File: config.mk
export PLATFORM = ihp-sg13g2
export DESIGN_NAME = div_seq_16bit
export DESIGN_NICKNAME = d
export VERILOG_FILES = /design/src/rtl/div_pkg.sv /design/src/rtl/cla_adder.sv /design/src/rtl/div_sub_step.sv /design/src/rtl/div_seq_16bit.sv
export SDC_FILE = /design/constraint.sdc
export NUM_CORES = 1
export LEC_CHECK = 0
export BUFFER_PORTS_ARGS = -buffer_cell sg13g2_buf_1
export CAP_MARGIN = 20
export CORE_UTILIZATION = 62
export DETAILED_ROUTE_END_ITERATION = 10
export PLACE_DENSITY = 0.92
export SETUP_SLACK_MARGIN = 0.1
export SLEW_MARGIN = 15
export SYNTH_ARGS = -nofsm -noshare
export SYNTH_HDL_FRONTEND = slang
export SYNTH_SLANG_ARGS = --single-unit
File: constraint.sdc
create_clock -name clk -period 4.28 [get_ports clk]
set_input_delay 0.214 -clock clk [delete_from_list [all_inputs] [get_ports clk]]
set_output_delay 0.214 -clock clk [all_outputs]
set_load 0.005 [all_outputs]
File: src/rtl/div_pkg.sv
// Shared types and sizing for the 16-bit sequential restoring divider.
package div_pkg;

    localparam int DIV_WIDTH  = 16;
    localparam int STEP_WIDTH = DIV_WIDTH + 1;
    localparam int CNT_WIDTH  = $clog2(DIV_WIDTH);

    typedef logic [DIV_WIDTH-1:0] word_t;

    typedef enum logic [1:0] {
        IDLE = 2'd0,
        DIV  = 2'd1,
        DONE = 2'd2
    } div_state_e;

endpackage

File: src/rtl/cla_adder.sv
// Team carry-lookahead adder: 4-bit lookahead groups, group carries chained.
module cla_adder #(
    parameter int WIDTH = 17
) (
    input  logic [WIDTH-1:0] a_i,
    input  logic [WIDTH-1:0] b_i,
    input  logic             cin_i,
    output logic [WIDTH-1:0] sum_o,
    output logic             cout_o
);

    logic [WIDTH-1:0] gen;
    logic [WIDTH-1:0] prop;
    logic [WIDTH:0]   carry;

    assign gen  = a_i & b_i;
    assign prop = a_i ^ b_i;

    // Each carry inside a group is a direct function of the group's carry-in.
    always_comb begin
        logic run_g;
        logic run_p;
        logic grp_c;
        carry    = '0;
        carry[0] = cin_i;
        run_g    = 1'b0;
        run_p    = 1'b1;
        grp_c    = cin_i;
        for (int k = 0; k < WIDTH; k++) begin
            if (k % 4 == 0) begin
                run_g = 1'b0;
                run_p = 1'b1;
                grp_c = carry[k];
            end
            run_g        = gen[k] | (prop[k] & run_g);
            run_p        = run_p & prop[k];
            carry[k+1]   = run_g | (run_p & grp_c);
        end
    end

    assign sum_o  = prop ^ carry[WIDTH-1:0];
    assign cout_o = carry[WIDTH];

endmodule

File: src/rtl/div_sub_step.sv
// One restoring-division step: 17-bit trial subtract (a + ~b + 1) and restore select.
module div_sub_step
    import div_pkg::*;
(
    input  logic [STEP_WIDTH-1:0] minuend_i,
    input  word_t                 divisor_i,
    output word_t                 rem_o,
    output logic                  q_bit_o
);

    logic [STEP_WIDTH-1:0] neg_divisor;
    logic [STEP_WIDTH-1:0] diff;
    logic                  no_borrow;
    logic                  unused_diff_msb;

    assign neg_divisor = ~{1'b0, divisor_i};

    cla_adder #(
        .WIDTH (STEP_WIDTH)
    ) u_cla (
        .a_i    (minuend_i),
        .b_i    (neg_divisor),
        .cin_i  (1'b1),
        .sum_o  (diff),
        .cout_o (no_borrow)
    );

    // A successful step leaves a difference below the divisor, so bit 16 is zero.
    assign unused_diff_msb = diff[STEP_WIDTH-1];

    assign q_bit_o = no_borrow;
    assign rem_o   = no_borrow ? diff[DIV_WIDTH-1:0] : minuend_i[DIV_WIDTH-1:0];

endmodule

File: src/rtl/div_seq_16bit.sv
// 16-bit unsigned sequential divider: one restoring step per clock, fixed latency.
module div_seq_16bit
    import div_pkg::*;
(
    input  logic        clk,
    input  logic        rst_n,
    input  logic        start,
    input  logic [15:0] dividend,
    input  logic [15:0] divisor,
    output logic        busy,
    output logic        done,
    output logic [15:0] quotient,
    output logic [15:0] remainder,
    output logic        div_by_zero
);

    div_state_e           state_q, state_d;
    logic [CNT_WIDTH-1:0] cnt_q, cnt_d;
    word_t                rem_q, rem_d;
    word_t                dvd_q, dvd_d;
    word_t                dvs_q, dvs_d;
    word_t                quo_q, quo_d;
    word_t                rmd_q, rmd_d;
    logic                 dbz_q, dbz_d;

    logic [STEP_WIDTH-1:0] minuend;
    word_t                 step_rem;
    logic                  step_q_bit;
    word_t                 step_dvd;

    // dvd_q shifts dividend bits out at the top and quotient bits in at the bottom.
    assign minuend  = {rem_q, dvd_q[DIV_WIDTH-1]};
    assign step_dvd = {dvd_q[DIV_WIDTH-2:0], step_q_bit};

    div_sub_step u_step (
        .minuend_i (minuend),
        .divisor_i (dvs_q),
        .rem_o     (step_rem),
        .q_bit_o   (step_q_bit)
    );

    always_comb begin
        // NOTE: every _d gets its hold value first so no path can infer a latch.
        state_d = state_q;
        cnt_d   = cnt_q;
        rem_d   = rem_q;
        dvd_d   = dvd_q;
        dvs_d   = dvs_q;
        quo_d   = quo_q;
        rmd_d   = rmd_q;
        dbz_d   = dbz_q;

        unique case (state_q)
            IDLE: begin
                if (start) begin
                    if (divisor == '0) begin
                        quo_d   = '1;
                        rmd_d   = dividend;
                        dbz_d   = 1'b1;
                        state_d = DONE;
                    end else begin
                        dvd_d   = dividend;
                        dvs_d   = divisor;
                        rem_d   = '0;
                        cnt_d   = '0;
                        state_d = DIV;
                    end
                end
            end
            DIV: begin
                rem_d = step_rem;
                dvd_d = step_dvd;
                cnt_d = cnt_q + 1'b1;
                if (cnt_q == '1) begin
                    quo_d   = step_dvd;
                    rmd_d   = step_rem;
                    dbz_d   = 1'b0;
                    state_d = DONE;
                end
            end
            DONE:    state_d = IDLE;
            default: state_d = IDLE;
        endcase
    end

    // NOTE: state uses non-blocking assignments; all registers, including operands, clear on reset.
    always_ff @(posedge clk or negedge rst_n) begin
        if (!rst_n) begin
            state_q <= IDLE;
            cnt_q   <= '0;
            rem_q   <= '0;
            dvd_q   <= '0;
            dvs_q   <= '0;
            quo_q   <= '0;
            rmd_q   <= '0;
            dbz_q   <= 1'b0;
        end else begin
            state_q <= state_d;
            cnt_q   <= cnt_d;
            rem_q   <= rem_d;
            dvd_q   <= dvd_d;
            dvs_q   <= dvs_d;
            quo_q   <= quo_d;
            rmd_q   <= rmd_d;
            dbz_q   <= dbz_d;
        end
    end

    assign busy        = (state_q == DIV);
    assign done        = (state_q == DONE);
    assign quotient    = quo_q;
    assign remainder   = rmd_q;
    assign div_by_zero = dbz_q;

endmodule
==> Word-level counts from Yosys, hierarchy flattened <==
Index checks and enable logic that the tools add are counted.
{ "totals": {"register_bits": 87, "out_inout_bits": 35, "elab_cells": 120, "inputBits": 35} }
{ "op_classes": {"eq_ne": 7, "reduce_logical": 7, "addsub": 1, "bitwise_logic": 71, "mux": 26} }
{ "op_table": {"columns": ["cell", "n"], "rows": [
  ["$mux 16", 11],
  ["$pmux 16 s2", 4],
  ["$and 1x1->1", 37],
  ["$or 1x1->1", 29],
  ["$and 17x17->17", 1],
  ["$not 16->17", 1],
  ["$xor 17x17->17", 1],
  ["$logic_not 16->1", 1],
  ["$xor 16x16->16", 1],
  ["$mux 4", 2],
  ["$pmux 4 s2", 1],
  ["$mux 2", 3],
  ["$ne 2x2->1 const B", 3],
  ["$reduce_and 3->1", 2],
  ["$add 4x1->4 const B", 1],
  ["$eq 4x4->1 const B", 1],
  ["$pmux 2 s2", 1],
  ["$reduce_and 4->1", 1],
  ["$mux 1", 3],
  ["$eq 2x1->1 const B", 1],
  ["$eq 2x2->1 const B", 1],
  ["$logic_not 2->1", 1],
  ["$ne 2x1->1 const B", 1],
  ["$pmux 1 s2", 1],
  ["3 further kinds", 3]
]} }

==> Depth between registers and ports, before layout <==
Gate-level depths: netlist of run 1.
{ "depth": {"depth_word": 20, "ltp_mapped": 14, "depth_no_buf": 9} }

==> By module <==
Synthesis of run 1 repeated with hierarchy kept, for this count alone.
{ "hier_totals": {"hier_cells": 505, "hier_area_um2": 8898.3} }
{ "modules_own_cells": {"columns": ["module", "n_inst", "cells_per_inst", "area_each_um2", "seq_area_each_um2"], "rows": [
  ["div_seq_16bit", 1, 338, 7009.6, 4262.0],
  ["cla_adder", 1, 132, 1402.4, 0.0],
  ["div_sub_step", 1, 35, 486.3, 0.0]
]} }

==> Worst setup path after synthesis of run 1 <==
Ideal clock, no wire load.
{ "synth_path": {"kind": "register to register", "from": "reg rem_q[0]", "to": "reg rmd_q[11], in the netlist remainder[11]", "setup_ps": 117, "setup_slack_ps": 2602, "arrival_time_ps": 1561, "synth_period_minus_slack_ps": 1678, "stages_incl_launch_ff": 15, "path_buffers": 5, "cell_sequence": "dfrbpq_1 -> buf_8 -> inv_2 -> a221oi_1 -> a221oi_1 -> buf_4 -> a221oi_1 -> a22oi_1 -> buf_4 -> or2_2 -> buf_8 -> buf_16 -> nor3_1 -> o21ai_1 -> and3_1"} }
{ "synth_between": {"elab_chain_cells": 19, "elab_cells_between_ends": 26, "classes_between": "mux (3); bitwise (23)"} }
{ "synth_rtl": {"columns": ["element", "line_no", "rtl"], "rows": [
  ["start, declared", "div_seq_16bit.sv:19", "word_t rem_q, rem_d;"],
  ["start signal, assigned", "div_seq_16bit.sv:100", "rem_q <= rem_d;"],
  ["$xor 17x17->17", "cla_adder.sv:17", "assign prop = a_i ^ b_i;"],
  ["$and 1x1->1", "cla_adder.sv:35", "run_g = gen[k] | (prop[k] & run_g);"],
  ["$or 1x1->1", "cla_adder.sv:35", null],
  ["$and 1x1->1", "cla_adder.sv:35", null],
  ["$or 1x1->1", "cla_adder.sv:35", null],
  ["$and 1x1->1", "cla_adder.sv:35", null],
  ["$or 1x1->1", "cla_adder.sv:35", null],
  ["$or 1x1->1 (*)", "cla_adder.sv:37", "carry[k+1] = run_g | (run_p & grp_c);"],
  ["[3 not listed]", null, null],
  ["$or 1x1->1", "cla_adder.sv:37", null],
  ["$and 1x1->1", "cla_adder.sv:37", null],
  ["$or 1x1->1", "cla_adder.sv:37", null],
  ["$and 1x1->1", "cla_adder.sv:37", null],
  ["$or 1x1->1", "cla_adder.sv:37", null],
  ["$mux 16 (*)", "div_sub_step.sv:32", "assign rem_o = no_borrow ? diff[DIV_WIDTH-1:0] : minuend_i[DIV_WIDTH-1:0];"],
  ["$mux 16 (*)", "div_seq_16bit.sv:74", "if (cnt_q == '1) begin"],
  ["$pmux 16 s2 (*)", "div_seq_16bit.sv:53", "unique case (state_q)"],
  ["end signal, assigned", "div_seq_16bit.sv:104", "rmd_q <= rmd_d;"],
  ["end, declared", "div_seq_16bit.sv:23", "word_t rmd_q, rmd_d;"]
]} }
Mark *: on every way between the ends. The rest lies on a longest branch, timed or not. The select of a mux whose other input is x is not followed.
A chain may end at the register's enable or synchronous reset.

==> Final worst setup path of run 1 <==
{ "layout_path": {"from": "reg dvd_q[15]", "to": "reg rmd_q[13], in the netlist remainder[13]"} }
{ "layout_between": {"elab_chain_cells": 19, "elab_cells_between_ends": 26, "classes_between": "mux (3); bitwise (23)"} }
{ "layout_rtl": {"columns": ["element", "line_no", "rtl"], "rows": [
  ["start, declared", "div_seq_16bit.sv:20", "word_t dvd_q, dvd_d;"],
  ["start signal, assigned", "div_seq_16bit.sv:101", "dvd_q <= dvd_d;"],
  ["$and 17x17->17", "cla_adder.sv:16", "assign gen = a_i & b_i;"],
  ["$and 1x1->1", "cla_adder.sv:35", null],
  ["$or 1x1->1", "cla_adder.sv:35", null],
  ["$and 1x1->1", "cla_adder.sv:35", null],
  ["$or 1x1->1", "cla_adder.sv:35", null],
  ["$and 1x1->1", "cla_adder.sv:35", null],
  ["$or 1x1->1", "cla_adder.sv:35", null],
  ["$or 1x1->1 (*)", "cla_adder.sv:37", null],
  ["[3 not listed]", null, null],
  ["$or 1x1->1 (*)", "cla_adder.sv:37", null],
  ["$and 1x1->1", "cla_adder.sv:37", null],
  ["$or 1x1->1", "cla_adder.sv:37", null],
  ["$and 1x1->1", "cla_adder.sv:37", null],
  ["$or 1x1->1", "cla_adder.sv:37", null],
  ["$mux 16 (*)", "div_sub_step.sv:32", null],
  ["$mux 16 (*)", "div_seq_16bit.sv:74", null],
  ["$pmux 16 s2 (*)", "div_seq_16bit.sv:53", null]
]} }
Marked as above.

==> qor.csv, run 1 <==
stage,metric,value,unit
clocking,CTS H-tree depth,4,
floorplan,die height,153,microns
setup_path,Worst EP required,4.48,ns
min_path,worst hold start,divisor[2],
global_routing,vias in the first global route,4154,
drt,Pre-Repair DR Iteration Count,5,
setup_path,startpoint types,register,
synth,cell count after synthesis,524,
placement,GPL Wtd Cong,0.504,
global_routing,GRT Total Usage,0.102,
placement,Cells after DPL,604,
placement,HPWL after DPL,13.1,mm
sta,slew margin rel.,0.855,
drt,vias per inst,6.79,
synth,flip-flop and latch count after synthesis,87,
drt,Routed Metal4 length,1.37,mm
setup_path,Buf/Inv on CP,1,
synth,syn nets,559,
synth,simple-gate share of the synthesized area,0.210,
sta,period utilisation layout,0.476,
min_path,Hold EP,dvs_q[2]$_DFFE_PN0P_,
setup_path,worst-case reg-to-reg path depth,10,
synth,prevailing post-synth register cell,dfrbpq_1,
layout,layout cell share with drive strength beyond 1,0.0429,
setup_path,crit-path max FO,8,
placement,buffers added on ports,69,
setup_path,Reg2Reg Capture Point,remainder[13]$_DFFE_PN0P_,
drt,wl on Metal2,8.96,mm
synth,Post-Syn Area,8630,sq um
sta,post-layout min period,2.04,ns
setup_path,"Largest stage delay, worst path",0.34,ns
synth,sequential area share after synthesis,0.494,
clocking,cts bufs inserted,17,
global_routing,initial antenna violation count,0,
run_status,status,"finished, violations left",
clocking,Worst-Skew Late Latency,0.34,ns
synth,Yosys warnings,1,
clocking,Clock Path Buffers,2,
global_routing,wire length of the first global-routing pass,27.4,mm
floorplan,row count,30,
sta,pins over their fanout limit,1,
floorplan,Core Footprint,13300,sq um
clocking,hold-fix buffers at CTS,0,
synth,mux cell area share after synthesis,0.0526,
layout,n_diodes,0,
sta,# setup viols final,0,
clocking,root buffer cell,buf_4,
clocking,post-CTS resize count,0,
sta,Slew @ Worst Pin,0.363,ns
sta,Layout Skew,0.00365,ns
setup_path,worst-path cell chain,"nand2b_1, a21o_1, a221oi_1, a221oi_1, a22oi_1, buf_1, nor2_1, nand3_1, xor2_1, a22oi_1",
setup_path,CP top delay family,compound AO/OA/AOI/OAI gates,
layout,P&R area growth vs syn,10.3,%
setup_path,r2r setup slk,2.24,ns
synth,largest family of logic cells by synthesized area,simple AND/OR/NAND/NOR gates,
sta,Max Clk Rate,491,MHz
setup_path,R2R Path Start,dvd_q[15]$_DFFE_PN0P_,
drt,WL final,16.9,mm
drt,DR WL/cell,26.9,microns
setup_path,crit path kind,reg2reg,
layout,Nets,658,
drt,Starting DRT DRC Count,513,
drt,Post-DRT Antenna Nets,0,
floorplan,# IOs,70,
sta,final hold viol count,0,
sta,Final Max Slew Viols,0,
layout,filler-free cell count of the finished design,630,
floorplan,Die Width,153,microns
power,peak supply drop,5120,uV
synth,"Distinct cells, synth",36,
drt,Vias,4277,
drt,DRC viols,0,
global_routing,grt ovf,0,
sta,RSZ-0062 raised after global routing,false,
setup_path,Critical Path AT,2.24,ns
power,PD cells,389,nW/um^2
min_path,Hold Path Class,in2reg,
sta,total negative slack,0,ns
run,number of max-cap violations,0,
synth,post-synthesis xor/xnor area fraction,0.0387,
clocking,clk slew on worst S/H paths,0.04,ns
clocking,CTS tree,done,
drt,WL Metal3,6.60,mm
clocking,setup bufs post-CTS,0,
min_path,hold depth,2,
floorplan,n_taps,0,
floorplan,Initial Util,0.647,
setup_path,crit path max-delay cell type,a221oi_1,
floorplan,Total Die Area,23400,sq um
synth,Compound-Gate Fraction of Synth Area,0.147,
setup_path,critical path capture point type,register,
run_status,failing checks,fanout limit,
synth,Post-Synthesis Mean Instance Area,16.5,sq um
clocking,clk sinks,87,
global_routing,largest net degree at the start of global routing,17,
power,leakage power,0.300,uW
==> Yosys cell counts (2+ instances only) <==
master / instances / area, sq um
nor3_1: 15 / 136
nor2b_1: 16 / 145
mux2_1: 25 / 454
nor2_1: 58 / 421
buf_1: 24 / 174
nor4_1: 7 / 76.2
nand2_1: 20 / 145
dfrbpq_1: 87 / 4260
a22oi_1: 5 / 54.2
a21oi_1: 54 / 490
buf_4: 8 / 116
o21ai_1: 59 / 535
or4_2: 2 / 32.7
a221oi_1: 7 / 102
nor4_2: 2 / 43.5
xnor2_1: 19 / 276
inv_1: 16 / 87.1
buf_2: 2 / 18.1
nand4_1: 6 / 65.3
nand2b_1: 32 / 290
or3_1: 2 / 25.4
and3_1: 2 / 25.4
and2_1: 4 / 36.3
nand3_1: 26 / 236
xor2_1: 4 / 58.1
buf_8: 2 / 47.2
nand3b_1: 4 / 50.8
a21o_1: 7 / 88.9
or2_1: 2 / 18.1
==> metrics by stage <==
step / hold slack, ns / cell area, sq um / worst slack [ns] / total power (uW) / util
final: 0.0758 / 9520 / 2.24 / 3700 / 0.714
after global routing: 0.0497 / 9520 / 2.01 / 3940 / 0.714
after CTS: 0.0598 / 9520 / 2.23 / 3700 / 0.714
after detailed placement: 0.287 / 9080 / 1.99 / 3180 / 0.681
after global placement: 0.277 / 9080 / 2.17 / 3090 / 0.681
after floorplan: 0.266 / 8630 / 2.60 / 2900 / -
==> placed cells by master, fill, tap and decap left out, drive strengths merged <==
| master | instances |
|---|---|
| a21o | 7 |
| a21oi | 54 |
| a221oi | 7 |
| a22oi | 5 |
| and2 | 4 |
| and3 | 2 |
| buf | 134 |
| dfrbpq | 87 |
| inv | 26 |
| mux2 | 25 |
| nand2 | 21 |
| nand2b | 33 |
| nand3 | 26 |
| nand3b | 4 |
| nand4 | 6 |
| nor2 | 58 |
| nor2b | 16 |
| nor3 | 16 |
| nor4 | 9 |
| o21ai | 59 |
| or2 | 3 |
| or3 | 3 |
| or4 | 2 |
| xnor2 | 19 |
| xor2 | 4 |
==> registers in the layout, summed over array words and instances (netlist names) <==
name         cells
dvs_q           16
state_q          2
div_by_zero      1
cnt_q            4
remainder       16
rem_q           16
dvd_q           16
quotient        16
==> power by group <==
group / total (uW) / internal [uW] / switching (uW)
sequential: 1810 / 1600 / 209
clock: 499 / 288 / 210
combinational: 1390 / 599 / 795
==> how the worst max path moves through the flow <==
stage	startpoint	endpoint	slack (ns)	cells after the start
after floorplan	rem_q[0]$_DFFE_PN0P_	remainder[11]$_DFFE_PN0P_	2.60	14
after global placement	divisor[9]	quotient[4]$_DFFE_PN0P_	2.17	12
after detailed placement	divisor[9]	quotient[2]$_DFFE_PN0P_	1.99	12
after CTS	dvd_q[15]$_DFFE_PN0P_	remainder[13]$_DFFE_PN0P_	2.23	10
after global routing	dvd_q[15]$_DFFE_PN0P_	remainder[13]$_DFFE_PN0P_	2.01	10
final	dvd_q[15]$_DFFE_PN0P_	remainder[13]$_DFFE_PN0P_	2.24	10
==> layer usage <==
metal   vias to the layer above  GRT usage  share of wire
Metal3                      227      0.136           0.39
Metal1                     2094          -              -
Metal5                        -          0              0
Metal2                     1956      0.283           0.53
Metal4                        0    0.00663          0.081
==> cells by family (layout without fill, tap and decap cells) <==
family,after synthesis,count (layout)
AND/OR/NAND/NOR,203,203
AO/OA/AOI/OAI,132,132
flip-flops,87,87
buffers and inverters,54,160
multiplexers,25,25
XOR/XNOR,23,23
==> final cells by class <==
| cell class | instances | area (sq um) |
|---|---|---|
| multi-input cells | 383 | 3870 |
| clock buffers | 17 | 392 |
| inverters | 17 | 94.3 |
| flip-flops and latches | 87 | 4260 |
| fillers | 594 | 3820 |
| clock inverters | 9 | 49.0 |
| repair buffers | 117 | 849 |
==> worst register-to-register path, delay by kind of cell, from the launching register on <==
family | cells | stage delay (ns)
AO/OA/AOI/OAI | 5 | 0.94
buffers and inverters | 1 | 0.20
AND/OR/NAND/NOR | 3 | 0.40
XOR/XNOR | 1 | 0.16
flip-flops | 1 | 0.21
No activity file was read; power rests on OpenSTA's default activity.
==> run 2: changes to the inputs <==
--- a/config.mk
+++ b/config.mk
@@ -7,9 +7,9 @@
 export LEC_CHECK = 0
 export BUFFER_PORTS_ARGS = -buffer_cell sg13g2_buf_1
 export CAP_MARGIN = 20
-export CORE_UTILIZATION = 62
+export CORE_UTILIZATION = 58
 export DETAILED_ROUTE_END_ITERATION = 10
-export PLACE_DENSITY = 0.92
+export PLACE_DENSITY = 0.87
 export SETUP_SLACK_MARGIN = 0.1
 export SLEW_MARGIN = 15
 export SYNTH_ARGS = -nofsm -noshare
==> constraint.sdc (replaced) <==
create_clock -name clk -period 1.97 [get_ports clk]
set_input_delay 0.0985 -clock clk [delete_from_list [all_inputs] [get_ports clk]]
set_output_delay 0.0985 -clock clk [all_outputs]
set_load 0.005 [all_outputs]
==> run 2 against run 1 <==
  * Combinational power increased by 130%
  * Worst setup slack got worse by 2.1 ns
  * Worst hold slack lost 0.056 ns
  * Cell area increased by 5.6%
  * Clock skew barely moved
  * The run still ends with fanout limit unresolved
  * Sequential power increased by 120%
  * Register-to-register slack worse by 2.1 ns
  * Clock-buffer cell count did not move
  * Sequential share of layout area shrank 2.3 points
==> qor.csv, run 2 (synthesized netlist as in run 1, its figures left out) <==
stage,metric,value,unit
clocking,CTS tree,done,
clocking,cts bufs inserted,17,
drt,DRC viols,0,
clocking,clk sinks,87,
sta,pins over their fanout limit,1,
min_path,Hold Path Class,in2reg,
run,number of max-cap violations,0,
clocking,clk slew on worst S/H paths,0.04,ns
clocking,Clock Path Buffers,2,
sta,post-layout min period,1.84,ns
layout,P&R area growth vs syn,16.5,%
floorplan,Initial Util,0.606,
layout,filler-free cell count of the finished design,666,
global_routing,vias in the first global route,4426,
floorplan,row count,31,
setup_path,crit path kind,reg2reg,
floorplan,# IOs,70,
setup_path,crit-path max FO,5,
sta,total negative slack,0,ns
clocking,CTS H-tree depth,4,
sta,RSZ-0062 raised after global routing,true,
sta,# setup viols final,0,
layout,n_diodes,0,
drt,Vias,4293,
global_routing,grt ovf,0,
global_routing,GRT Total Usage,0.0986,
floorplan,n_taps,0,
global_routing,initial antenna violation count,0,
layout,layout cell share with drive strength beyond 1,0.0736,
layout,Register Area,4270,sq um
setup_path,critical path capture point type,register,
layout,"most common cell after layout, fill and taps aside",buf_1,
power,leakage power,0.324,uW
sta,period utilisation layout,0.932,
drt,WL final,17.6,mm
floorplan,Core Footprint,14200,sq um
placement,GPL Wtd Cong,0.523,
global_routing,wire length of the first global-routing pass,27.6,mm
layout,Nets,694,
clocking,root buffer cell,buf_4,
drt,vias per inst,6.45,
run_status,status,"finished, violations left",
floorplan,Total Die Area,24600,sq um
placement,buffers added on ports,69,
placement,Cells after DPL,612,
drt,Post-DRT Antenna Nets,0,
sta,Slew @ Worst Pin,0.395,ns
setup_path,startpoint types,register,
power,peak supply drop,10400,uV
sta,Final Max Slew Viols,0,
sta,final hold viol count,0,
layout,footprint of the multi-input gates,3910,sq um
setup_path,worst-path cell chain,"nand2b_2, a221oi_1, or4_2, nand4_1, a22oi_1, or2_2, buf_1, nor2_1, xnor2_1, o21ai_1",
layout,Filler cells,673,
floorplan,die height,157,microns
global_routing,largest net degree at the start of global routing,17,
floorplan,Die Width,157,microns
sta,slew margin rel.,0.842,
setup_path,Critical Path AT,2.05,ns
clocking,Worst-Skew Late Latency,0.34,ns
setup_path,"Largest stage delay, worst path",0.22,ns
setup_path,crit path max-delay cell type,dfrbpq_1,
drt,Starting DRT DRC Count,310,
sta,Max Clk Rate,544,MHz
placement,HPWL after DPL,13.4,mm
drt,Pre-Repair DR Iteration Count,5,
sta,Layout Skew,0.00381,ns
run_status,failing checks,fanout limit,
drt,DR WL/cell,26.4,microns
setup_path,Worst EP required,2.18,ns
power,PD cells,823,nW/um^2
layout,most frequent cells in the layout,"buf_1 (126), dfrbpq_1 (81), o21ai_1 (59)",
run 2: what timing repair did:
item | in CTS | in global routing
resized for setup | 0 | 17
hold endpoints to repair | 16 | 4
hold buffers | 16 | 3
setup endpoints to repair | 0 | 46
setup buffers | 0 | 9
run 2: power by group:
part | switching (uW) | internal, uW | total, uW
logic | 1790 | 1440 | 3230
registers | 457 | 3490 | 3950
clock network | 464 | 627 | 1090
total | 2710 | 5560 | 8270
run 2: routing by layer:
layer	track usage	routed length, microns
Metal5	0	0
Metal2	0.242	9060
Metal3	0.160	7840
Metal4	0.00204	661
run 2: final cells by class:
cell class,instances,area share
Timing Repair Buffer,153,0.132
Sequential cell,87,0.425
Clock buffer,17,0.0390
Multi-Input combinational cell,383,0.389
Inverter,17,0.00957
Clock inverter,9,0.00487
run 2: worst paths after layout:
check / from / end / slack [ns] / depth (start not counted)
worst max-delay path: rem_q[3]$_DFFE_PN0P_ / rem_q[8]$_DFFE_PN0P_ / 0.13 / 10
worst min-delay path: dividend[8] / dvd_q[8]$_DFFE_PN0P_ / 0.02 / 3
worst max register to register: rem_q[3]$_DFFE_PN0P_ / rem_q[8]$_DFFE_PN0P_ / 0.13 / 10
worst min register to register: cnt_q[3]$_DFFE_PN0P_ / cnt_q[3]$_DFFE_PN0P_ / 0.30 / 2
max in group asynchronous: rst_n / dvs_q[12]$_DFFE_PN0P_ / 0.92 / 5
min in group asynchronous: rst_n / quotient[3]$_DFFE_PN0P_ / 0.38 / 2
run 2: critical path, delay by kind of cell (launching register included):
kind,cells,cell delay [ns]
AO/OA/AOI/OAI,3,0.54
flip-flops,1,0.22
AND/OR/NAND/NOR,5,0.68
buffers and inverters,1,0.11
XOR/XNOR,1,0.14
run 2: stage by stage:
stage / total power, uW / instance area [sq um] / hold WS [ns] / util / setup WS [ns]
floorplan: 6300 / 8630 / 0.196 / - / 0.292
global placement: 6780 / 9170 / 0.279 / 0.644 / 0.235
detailed placement: 6930 / 9170 / 0.288 / 0.644 / 0.158
CTS: 8080 / 9870 / 0.00375 / 0.694 / 0.137
global route: 8780 / 10100 / 0.00110 / 0.706 / 0.00778
finish: 8270 / 10100 / 0.0195 / 0.706 / 0.133
==> run 3: changes to the inputs <==
--- a/config.mk
+++ b/config.mk
@@ -7,6 +7,7 @@
 export LEC_CHECK = 0
 export BUFFER_PORTS_ARGS = -buffer_cell sg13g2_buf_1
 export CAP_MARGIN = 20
+export CORE_MARGIN = 20
 export CORE_UTILIZATION = 58
 export DETAILED_ROUTE_END_ITERATION = 10
 export PLACE_DENSITY = 0.87
==> run 3 against run 2 <==
  * The flow still finishes with violations (fanout limit)
  * Cell area up 1.2%
  * Global-route usage decreased by 0.65 points
  * Core utilization increased by 0.84 points
  * Sequential cell count stayed put
  * Clock power hardly changed
  * Combinational power is 9.9% higher
  * Total power is 3.9% higher
  * Final cell count is 1.2% higher
  * Maximum frequency down 4.0%
  * Critical endpoint is now remainder[11]$_DFFE_PN0P_
  * Highest routed layer is now Metal5
==> qor.csv, run 3 (synthesized netlist as in run 1, its figures left out) <==
stage,metric,value,unit
run_status,status,"finished, violations left",
run_status,failing checks,fanout limit,
sta,Slew @ Worst Pin,0.420,ns
power,PD cells,845,nW/um^2
floorplan,Total Die Area,26200,sq um
power,peak supply drop,11900,uV
drt,DR WL/cell,27.8,microns
layout,most frequent cells in the layout,"buf_1 (129), dfrbpq_1 (79), o21ai_1 (59)",
layout,filler-free cell count of the finished design,674,
layout,layout cell share with drive strength beyond 1,0.0935,
layout,Nets,702,
sta,Layout Skew,0.00357,ns
floorplan,# IOs,70,
sta,RSZ-0062 raised after global routing,true,
floorplan,Core Footprint,14200,sq um
drt,vias per inst,6.64,
setup_path,crit path kind,reg2reg,
placement,HPWL after DPL,13.5,mm
clocking,cts bufs inserted,17,
global_routing,largest net degree at the start of global routing,17,
drt,WL final,18.7,mm
setup_path,worst-case reg-to-reg path depth,10,
placement,GPL Wtd Cong,0.549,
power,leakage power,0.328,uW
drt,Vias,4478,
sta,slew margin rel.,0.833,
placement,buffers added on ports,69,
global_routing,grt ovf,0,
sta,period utilisation layout,0.971,
sta,Final Max Slew Viols,0,
min_path,Hold EP,dvd_q[13]$_DFFE_PN0P_,
clocking,root buffer cell,buf_4,
min_path,hold depth,3,
setup_path,r2r setup slk,0.06,ns
run,number of max-cap violations,0,
min_path,Hold Path Class,in2reg,
min_path,worst hold start,dividend[13],
clocking,clk sinks,87,
floorplan,row count,31,
drt,Post-DRT Antenna Nets,0,
placement,Cells after DPL,610,
setup_path,Reg2Reg Capture Point,remainder[11]$_DFFE_PN0P_,
drt,Pre-Repair DR Iteration Count,5,
clocking,Worst-Skew Late Latency,0.34,ns
sta,# setup viols final,0,
layout,P&R area growth vs syn,17.9,%
floorplan,n_taps,0,
layout,"most common cell after layout, fill and taps aside",buf_1,
power,total power,8590,uW
floorplan,Initial Util,0.606,
layout,n_diodes,0,
setup_path,startpoint types,register,
setup_path,R2R Path Start,dvd_q[15]$_DFFE_PN0P_,
sta,Max Clk Rate,523,MHz
sta,post-layout min period,1.91,ns
global_routing,GRT Total Usage,0.0921,
drt,WL Metal3,8.20,mm
sta,pins over their fanout limit,1,
drt,Routed Metal4 length,1.06,mm
setup_path,Worst EP required,2.19,ns
layout,Filler cells,621,
setup_path,Critical Path AT,2.13,ns
sta,worst hold margin,0.0123,ns
floorplan,Die Width,162,microns
setup_path,crit-path max FO,8,
drt,wl on Metal2,9.45,mm
sta,final hold viol count,0,
global_routing,vias in the first global route,4354,
setup_path,critical path capture point type,register,
clocking,CTS H-tree depth,4,
global_routing,initial antenna violation count,0,
clocking,clk slew on worst S/H paths,0.04,ns
drt,Starting DRT DRC Count,315,
drt,DRC viols,0,
floorplan,die height,162,microns
clocking,Clock Path Buffers,2,
clocking,CTS tree,done,
global_routing,wire length of the first global-routing pass,27.8,mm
-- run 3: cell count changes in the layout (fill, tap and decap cells not counted), sizes merged --
cell	before	now
buf	151	159
-- run 3: worst max-delay path by stage --
stage                                from  depth (start not counted)  slack [ns]                   endpoint
CTS                  rem_q[0]$_DFFE_PN0P_                         10        0.12   remainder[4]$_DFFE_PN0P_
floorplan            rem_q[0]$_DFFE_PN0P_                         14        0.29  remainder[11]$_DFFE_PN0P_
detailed placement   rem_q[0]$_DFFE_PN0P_                         10        0.01  remainder[13]$_DFFE_PN0P_
global placement     rem_q[3]$_DFFE_PN0P_                         10        0.18   remainder[4]$_DFFE_PN0P_
finish              dvd_q[15]$_DFFE_PN0P_                         10        0.06  remainder[11]$_DFFE_PN0P_
global route        dvd_q[15]$_DFFE_PN0P_                         11       -0.02   remainder[6]$_DFFE_PN0P_
-- run 3: final cells by class --
cell class / instances / area (sq um) / area share
clock inverter: 9 / 49.0 / 0.00482
timing repair buffer: 161 / 1400 / 0.138
clock buffer: 17 / 392 / 0.0385
sequential: 87 / 4280 / 0.420
inverter: 17 / 98.0 / 0.00963
multi-input combinational: 383 / 3960 / 0.389
-- run 3: what timing repair did --
action,CTS,global route
pin swaps,0,24
endpoints found under the hold margin,19,0
setup endpoints to repair,6,29
hold buffers,19,0
resized for setup,2,27
setup buffers,0,19
-- run 3: critical path, stage by stage, from the launching register on --
cell      delay, ns
dfrbpq_1       0.20
nand2b_2       0.14
a21o_1         0.15
a221oi_1       0.28
a221oi_1       0.20
a22oi_1        0.18
or2_2          0.16
buf_4          0.13
nor3_2         0.05
o21ai_1        0.14
and3_1         0.17
-- run 3: power breakdown --
group          internal (uW)  total (uW)  switching [uW]
logic                   1580        3550            1970
registers               3500        3950             456
clock network            627        1090             466
-- run 3: layer usage --
layer	vias up	GRT usage	part of all wire
Metal2	2101	0.228	0.50
Metal3	197	0.147	0.44
Metal4	2	0.00348	0.057
Metal5	-	0	0.00080
Metal1	2178	-	-
-- run 3: per-stage QoR --
| stage | instance area, sq um | setup TNS, ns | utilization | worst slack [ns] |
|---|---|---|---|---|
| 6_report | 10200 | 0 | 0.715 | 0.0562 |
| 5_1_grt | 10200 | -0.0350 | 0.715 | -0.0210 |
| 4_1_cts | 9890 | 0 | 0.695 | 0.121 |
| 3_5_place_dp | 9140 | 0 | 0.642 | 0.0138 |
| 3_3_place_gp | 9140 | 0 | 0.642 | 0.182 |
| 2_1_floorplan | 8630 | 0 | - | 0.292 |
